<file path="config.mk">
export PLATFORM = asap7
export DESIGN_NAME = core_decode_stage
export DESIGN_NICKNAME = d
export VERILOG_FILES = /design/src/rtl/core_pkg.sv /design/src/rtl/core_decode_imm.sv /design/src/rtl/core_decode_stage.sv
export SDC_FILE = /design/constraint.sdc
export NUM_CORES = 1
export LEC_CHECK = 0
export BUFFER_PORTS_ARGS = -buffer_cell BUFx2_ASAP7_75t_R
export CORE_MARGIN = 1
export CORE_UTILIZATION = 60
export CORNER = TC
export CTS_CLUSTER_SIZE = 24
export DETAILED_ROUTE_END_ITERATION = 7
export MAX_ROUTING_LAYER = M5
export PLACE_DENSITY_LB_ADDON = 0.3
export SLEW_MARGIN = 20
export SYNTH_ARGS = -nofsm -noshare
export SYNTH_HDL_FRONTEND = slang
export SYNTH_SLANG_ARGS = --single-unit
</file>
<file path="constraint.sdc">
# times in ps, capacitances in fF
create_clock -name i_clk -period 610 [get_ports i_clk]
set_clock_uncertainty 20 [all_clocks]
set_input_delay 30.5 -clock i_clk [delete_from_list [all_inputs] [get_ports i_clk]]
set_output_delay 30.5 -clock i_clk [all_outputs]
set_load 5 [all_outputs]
</file>
<file path="src/rtl/core_pkg.sv">
// Shared core definitions: opcode map, decode enums, decoded-instruction record.
package core_pkg;

  // Widest supported datapath; narrower configurations truncate on use.
  localparam int XLEN_MAX = 64;

  typedef logic [4:0] reg_index_t;

  // RV32/RV64 base opcode map, instr[6:2].
  typedef enum logic [4:0] {
    OPC_LOAD      = 5'b00000,
    OPC_MISC_MEM  = 5'b00011,
    OPC_OP_IMM    = 5'b00100,
    OPC_AUIPC     = 5'b00101,
    OPC_OP_IMM_32 = 5'b00110,
    OPC_STORE     = 5'b01000,
    OPC_OP        = 5'b01100,
    OPC_LUI       = 5'b01101,
    OPC_OP_32     = 5'b01110,
    OPC_BRANCH    = 5'b11000,
    OPC_JALR      = 5'b11001,
    OPC_JAL       = 5'b11011,
    OPC_SYSTEM    = 5'b11100
  } opcode_e;

  typedef enum logic [2:0] {
    FMT_R     = 3'd0,
    FMT_I     = 3'd1,
    FMT_S     = 3'd2,
    FMT_B     = 3'd3,
    FMT_U     = 3'd4,
    FMT_J     = 3'd5,
    FMT_UIMM  = 3'd6,
    FMT_OTHER = 3'd7
  } instr_format_e;

  typedef enum logic [1:0] {
    RD_FROM_ALU_RESULT  = 2'd0,
    RD_FROM_MEM_LOAD    = 2'd1,
    RD_FROM_NEXT_SEQ_PC = 2'd2,
    RD_FROM_CSR         = 2'd3
  } rd_src_e;

  typedef enum logic [1:0] {
    ST_EMPTY = 2'd0,
    ST_FULL  = 2'd1,
    ST_SKID  = 2'd2
  } dec_state_e;

  // One bit per opcode value: set when the base decoder knows the opcode.
  localparam logic [31:0] OPC_SUPPORTED =
      (32'd1 << OPC_LOAD)   | (32'd1 << OPC_MISC_MEM)  | (32'd1 << OPC_OP_IMM) |
      (32'd1 << OPC_AUIPC)  | (32'd1 << OPC_OP_IMM_32) | (32'd1 << OPC_STORE)  |
      (32'd1 << OPC_OP)     | (32'd1 << OPC_LUI)       | (32'd1 << OPC_OP_32)  |
      (32'd1 << OPC_BRANCH) | (32'd1 << OPC_JALR)      | (32'd1 << OPC_JAL)    |
      (32'd1 << OPC_SYSTEM);

  // Opcodes that only exist on RV64.
  localparam logic [31:0] OPC_RV64_ONLY =
      (32'd1 << OPC_OP_IMM_32) | (32'd1 << OPC_OP_32);

  localparam logic [6:0] FUNCT7_MULDIV = 7'b0000001;

  // Decoded fields carried through the stage; pc/imm sized for the widest XLEN.
  typedef struct packed {
    logic [XLEN_MAX-1:0] pc;
    logic [4:0]          opcode;
    logic [2:0]          funct3;
    logic [6:0]          funct7;
    instr_format_e       format;
    reg_index_t          rs1_idx;
    reg_index_t          rs2_idx;
    reg_index_t          rd_idx;
    logic                rd_we;
    rd_src_e             rd_src;
    logic [XLEN_MAX-1:0] imm;
    logic                illegal;
  } decoded_instr_t;

  function automatic logic opc_supported(input logic [4:0] opc);
    return OPC_SUPPORTED[opc];
  endfunction

  function automatic logic opc_rv64_only(input logic [4:0] opc);
    return OPC_RV64_ONLY[opc];
  endfunction

endpackage

</file>
<file path="src/rtl/core_decode_imm.sv">
// Immediate generator: raw instruction bits + format -> XLEN-wide immediate.
module core_decode_imm
  import core_pkg::*;
#(
  parameter int XLEN = 32
) (
  input  logic [31:7]     instr_i,
  input  instr_format_e   format_i,
  output logic [XLEN-1:0] imm_o
);

  // Sign-extend per format; UIMM is the zero-extended CSR immediate in rs1.
  always_comb begin
    imm_o = '0;
    case (format_i)
      FMT_I:    imm_o = {{(XLEN-12){instr_i[31]}}, instr_i[31:20]};
      FMT_S:    imm_o = {{(XLEN-12){instr_i[31]}}, instr_i[31:25], instr_i[11:7]};
      FMT_B:    imm_o = {{(XLEN-13){instr_i[31]}}, instr_i[31], instr_i[7],
                         instr_i[30:25], instr_i[11:8], 1'b0};
      FMT_U:    imm_o = {{(XLEN-32){instr_i[31]}}, instr_i[31:12], 12'b0};
      FMT_J:    imm_o = {{(XLEN-21){instr_i[31]}}, instr_i[31], instr_i[19:12],
                         instr_i[20], instr_i[30:21], 1'b0};
      FMT_UIMM: imm_o = {{(XLEN-5){1'b0}}, instr_i[19:15]};
      default:  imm_o = '0;
    endcase
  end

endmodule

</file>
<file path="src/rtl/core_decode_stage.sv">
// RV decode stage: combinational decode, 2-entry skid buffer, registered outputs.
module core_decode_stage
  import core_pkg::*;
#(
  parameter int XLEN          = 32,
  parameter bit SUPPORT_M     = 1'b1,
  parameter bit SUPPORT_ZICSR = 1'b1
) (
  input  logic            i_clk,
  input  logic            i_rst,
  input  logic            i_flush,
  input  logic            i_valid,
  output logic            o_ready,
  input  logic [31:0]     i_instr,
  input  logic [XLEN-1:0] i_pc,
  output logic            o_valid,
  input  logic            i_ready,
  output logic [XLEN-1:0] o_pc,
  output logic [4:0]      o_opcode,
  output logic [2:0]      o_funct3,
  output logic [6:0]      o_funct7,
  output instr_format_e   o_format,
  output reg_index_t      o_rs1_idx,
  output reg_index_t      o_rs2_idx,
  output reg_index_t      o_rd_idx,
  output logic            o_rd_we,
  output rd_src_e         o_rd_src,
  output logic [XLEN-1:0] o_imm,
  output logic            o_illegal
);

  logic [4:0]     opc;
  logic [2:0]     funct3;
  logic [6:0]     funct7;
  reg_index_t     rd;
  instr_format_e  fmt;
  rd_src_e        rd_src;
  logic           is_csr, is_muldiv, illegal;
  logic [XLEN-1:0] imm;

  decoded_instr_t dec_d, out_q, skid_q;
  dec_state_e     state_q;
  logic           valid_q, ready_q;
  logic           accept, drain;

  assign opc    = i_instr[6:2];
  assign funct3 = i_instr[14:12];
  assign funct7 = i_instr[31:25];
  assign rd     = i_instr[11:7];

  // Instruction format from opcode (SYSTEM splits on funct3).
  always_comb begin
    fmt = FMT_OTHER;
    case (opc)
      OPC_OP, OPC_OP_32:                   fmt = FMT_R;
      OPC_LOAD, OPC_OP_IMM, OPC_OP_IMM_32,
      OPC_JALR, OPC_MISC_MEM:              fmt = FMT_I;
      OPC_SYSTEM: begin
        if (!funct3[2])            fmt = FMT_I;
        else if (funct3 != 3'b100) fmt = FMT_UIMM;
        else                       fmt = FMT_OTHER;
      end
      OPC_STORE:                           fmt = FMT_S;
      OPC_BRANCH:                          fmt = FMT_B;
      OPC_LUI, OPC_AUIPC:                  fmt = FMT_U;
      OPC_JAL:                             fmt = FMT_J;
      default:                             fmt = FMT_OTHER;
    endcase
  end

  // Writeback source for rd.
  always_comb begin
    rd_src = RD_FROM_ALU_RESULT;
    if (opc == OPC_JAL || opc == OPC_JALR) rd_src = RD_FROM_NEXT_SEQ_PC;
    else if (opc == OPC_LOAD)              rd_src = RD_FROM_MEM_LOAD;
    else if (is_csr)                       rd_src = RD_FROM_CSR;
  end

  assign is_csr    = (opc == OPC_SYSTEM) && (funct3 != 3'b000);
  assign is_muldiv = ((opc == OPC_OP) || (opc == OPC_OP_32)) && (funct7 == FUNCT7_MULDIV);

  // Legality against this configuration's ISA subset.
  always_comb begin
    illegal = 1'b0;
    if (i_instr[1:0] != 2'b11)                   illegal = 1'b1;
    if (!opc_supported(opc))                     illegal = 1'b1;
    if (opc_rv64_only(opc) && (XLEN < 64))       illegal = 1'b1;
    if (is_muldiv && !SUPPORT_M)                 illegal = 1'b1;
    if (is_csr && !SUPPORT_ZICSR)                illegal = 1'b1;
  end

  core_decode_imm #(.XLEN(XLEN)) u_imm (
    .instr_i  (i_instr[31:7]),
    .format_i (fmt),
    .imm_o    (imm)
  );

  // Assemble the decoded record for the incoming word.
  always_comb begin
    dec_d                = '0;
    dec_d.pc[XLEN-1:0]   = i_pc;
    dec_d.opcode         = opc;
    dec_d.funct3         = funct3;
    dec_d.funct7         = funct7;
    dec_d.format         = fmt;
    dec_d.rs1_idx        = i_instr[19:15];
    dec_d.rs2_idx        = i_instr[24:20];
    dec_d.rd_idx         = rd;
    dec_d.rd_we          = !illegal && (fmt != FMT_S) && (fmt != FMT_B) && (rd != 5'd0);
    dec_d.rd_src         = rd_src;
    dec_d.imm[XLEN-1:0]  = imm;
    dec_d.illegal        = illegal;
  end

  assign accept = i_valid && ready_q;
  assign drain  = valid_q && i_ready;

  // Handshake FSM: out_q is the head, skid_q catches one extra word while stalled.
  always_ff @(posedge i_clk) begin
    if (i_rst) begin
      state_q <= ST_EMPTY;
      valid_q <= 1'b0;
      ready_q <= 1'b1;
      out_q   <= '0;
      skid_q  <= '0;
    end else if (i_flush) begin
      state_q <= ST_EMPTY;
      valid_q <= 1'b0;
      ready_q <= 1'b1;
    end else begin
      case (state_q)
        ST_EMPTY: begin
          if (accept) begin
            out_q   <= dec_d;
            valid_q <= 1'b1;
            state_q <= ST_FULL;
          end
        end
        ST_FULL: begin
          if (accept && !drain) begin
            skid_q  <= dec_d;
            ready_q <= 1'b0;
            state_q <= ST_SKID;
          end else if (accept) begin
            out_q   <= dec_d;
          end else if (drain) begin
            valid_q <= 1'b0;
            state_q <= ST_EMPTY;
          end
        end
        ST_SKID: begin
          if (drain) begin
            out_q   <= skid_q;
            ready_q <= 1'b1;
            state_q <= ST_FULL;
          end
        end
        default: begin
          state_q <= ST_EMPTY;
          valid_q <= 1'b0;
          ready_q <= 1'b1;
        end
      endcase
    end
  end

  assign o_valid   = valid_q;
  assign o_ready   = ready_q;
  assign o_pc      = out_q.pc[XLEN-1:0];
  assign o_opcode  = out_q.opcode;
  assign o_funct3  = out_q.funct3;
  assign o_funct7  = out_q.funct7;
  assign o_format  = out_q.format;
  assign o_rs1_idx = out_q.rs1_idx;
  assign o_rs2_idx = out_q.rs2_idx;
  assign o_rd_idx  = out_q.rd_idx;
  assign o_rd_we   = out_q.rd_we;
  assign o_rd_src  = out_q.rd_src;
  assign o_imm     = out_q.imm[XLEN-1:0];
  assign o_illegal = out_q.illegal;

  // Upper record bits are always zero on narrow configurations.
  if (XLEN < XLEN_MAX) begin : g_trunc
    logic unused_hi;
    assign unused_hi = ^{out_q.pc[XLEN_MAX-1:XLEN], out_q.imm[XLEN_MAX-1:XLEN]};
  end

endmodule
</file>
==> summary.md <==
| Metric | Value |
|---|---|
| Pleak | `160 nW` |
| M3 routed WL | `1.64 mm` |
| Startpoint types | `flop` |
| Share of cells above drive strength 1 | `48.5%` |
| # clock sinks | `206` |
| Setup TNS | `0 ps` |
| Core area | `238 sq um` |
| Post-synth cell types | `35` |
| Via/cell ratio | `7.40` |
| # DRC | `0` |
| Kind of critical path | `reg2reg` |
| Fin nets | `1494` |
| RSZ-0062 raised after global routing | `no` |
| Ant. Diodes | `0` |
| Slew headroom | `19.0%` |
| Site row count | `57` |
| Vias | `11500` |
| Crit path DAT | `494 ps` |
| Hold_buf cts | `256` |
| M2 WL | `1.23 mm` |
| Vias in the first global route | `10800` |
| Power, Total | `919 uW` |
| Period utilization | `70.2%` |
| Worst Tran Pin Value | `259 ps` |
| DRT antenna net count | `0` |
| GR Layer Usage M3 | `26.6%` |
| Post-DP HPWL | `1.95 mm` |
| FMAX | `2330 MHz` |
| Post-Route Utilization | `75.4%` |
| Max-Cap Viols | `0` |
| Synth area leaders | `DFFHQNx1, OA211x2, NAND2x1, AOI211x1, BUFx2` |
| DR pass1 iterations | `4` |
| GP Congestion | `0.628` |
| Mapped Area | `144 sq um` |
| Synthesized net count | `1119` |
| Final wirelength | `3.40 mm` |
| Starting Density | `60.7%` |
| Die Wd | `17.5 um` |
| CTS root buf | `BUFx4` |
| Crit path time final | `428 ps` |
| Largest net degree at the start of global routing | `147` |
| GR Util M4 | `2.90%` |
| Synth-to-Final Area Change | `24.1%` |
| Post-CTS Setup Inserts | `0` |
| Leading area contributor after synthesis | `DFFHQNx1` |
| Syn Inst Count | `1050` |
| Clock tree buffer depth | `3` |
| VDD IR-drop max | `2.86 mV` |
| Endpoints failing setup | `0` |
| DIE AREA | `307 sq um` |
| PnR worst setup slack | `182 ps` |
| Cell total after placement | `1251` |
| GR Overflow Total | `0` |
| FF-to-FF setup slack | `182 ps` |
| Layout Cells excl Fill | `1553` |
| Initial drt markers | `267` |
| CTS H-tree depth | `1` |
| Outcome | `finished, final reports clean` |
| Total track usage | `17.1%` |
| Worst min path class | `in2reg` |
| # IOs | `172` |
| Mean Syn Cell Area | `0.137 sq um` |
| M2 Usage GRT | `31.6%` |
| Crit path capture type | `flop` |
| Pre-CTS WS | `203 ps` |
| PwrDens | `5130 nW/um^2` |
| Worst-path fanout max | `146` |
| Worst Path Required | `675 ps` |
| PortBufs | `171` |
| Resized Gates After CTS | `0` |
| M4 WL | `425 um` |
| Top-area cell type share of the netlist area | `41.6%` |
| # fillers | `1102` |
| Avg WL per Cell | `2.19 um` |
| CTS clk-pin slew, worst paths | `16 ps` |
| Final Hold Viols | `0` |
| Slew Limit Fails | `0` |
| Clock latency on the worst-skew pair | `95 ps` |
| Post-synthesis sequential area ratio | `41.6%` |
| Wire length of the first global-routing pass | `5.33 mm` |
| YS warnings | `1` |
| Synth Register Bits | `206` |
| Die height | `17.5 um` |
| Grt peak-use layer | `M2` |
| CTS buffer count | `24` |
| CTS tree | `built` |
-- routing by layer --
layer	part of all wire, %	vias to the layer above
M7	0	-
M6	0	0
M5	3.3	0
M4	12	131
M3	48	817
M2	36	6106
M1	-	4437
-- registers in the layout, indices dropped and copies added (netlist names), 2 cells and up --
name and count:
state_q 2, o_rd_idx 5, o_rs1_idx 5, o_format 3
skid_q 101, o_funct3 3, o_imm 32, o_funct7 7
o_rs2_idx 5, o_opcode 5, o_rd_src 2, o_pc 32
-- final timing paths --
check | start | end | depth (start not counted)
max reg2reg | state_q[0] | skid_q[12] | 5
max | state_q[0] | skid_q[12] | 5
min reg2reg | o_imm[14] | o_imm[14] | 1
min | i_instr[9] | o_rd_idx[2] | 6
-- placed cells by master, fill, tap and decap left out, types with 8 or more instances in the layout --
cell type,count
BUFx2,437
DFFHQNx1,206
NAND2x1,170
OA211x2,157
INVx1,122
AOI211x1,70
AO21x1,40
AOI221x1,22
BUFx8,22
AND3x1,21
OAI22x1,20
OA21x2,16
OR3x1,16
AND2x2,13
NOR2x1,12
OR2x2,10
OR4x1,10
BUFx3,10
OAI21x1,8
AOI21x1,8
-- metrics by stage --
| step | hold WS (ps) | instance area [sq um] |
|---|---|---|
| floorplan | 21.7 | 144 |
| global placement | 31.9 | 154 |
| detailed placement | 32.3 | 154 |
| CTS | 0.221 | 178 |
| global route | 0.140 | 179 |
| finish | 2.85 | 179 |
-- final cells by class --
class	instances	area [sq um]	area share, %
multi-input cells	623	70.9	39.6
flip-flops and latches	206	60.1	33.5
repair buffers	446	33.7	18.8
clock buffers	40	5.77	3.22
inverters	124	5.45	3.04
well taps	114	3.32	1.85
-- where the power goes --
group	leakage (nW)	switching, mW	internal [mW]
Sequential	45.7	0.0122	0.426
Clock	7.52	0.139	0.173
Combinational	107	0.0939	0.0744
-- kinds of logic after synthesis --
logic type	after synthesis	synth area share, %
AOI/OAI and AO/OA	357	32.5
xor gates and xnor gates	2	0.222
buffers and inverters	221	9.28
DFF	206	41.6
and+or+nand+nor	264	16.3
-- cell usage after synthesis, drive strengths merged --
library cell	n
DFFHQN	206
NAND2	170
OA211	157
INV	124
BUF	97
AOI211	70
AO21	43
AOI221	22
AND3	21
OAI22	20
OR3	17
OA21	16
AND2	14
NOR2	12
OR2	10
OR4	10
AOI21	8
OAI21	8
AND4	7
AO32	6
OA22	6
OR5	2
AOI22	1
NAND3	1
XNOR2	1
XOR2	1
-- critical path: stages (launching register included) --
cell and delay [ps]:
DFFHQNx1 98, AO21x1 47, OR3x1 35, BUFx10 43
OR3x1 63, OA211x2 37
Note: power is estimated with default switching activity, not from simulation.
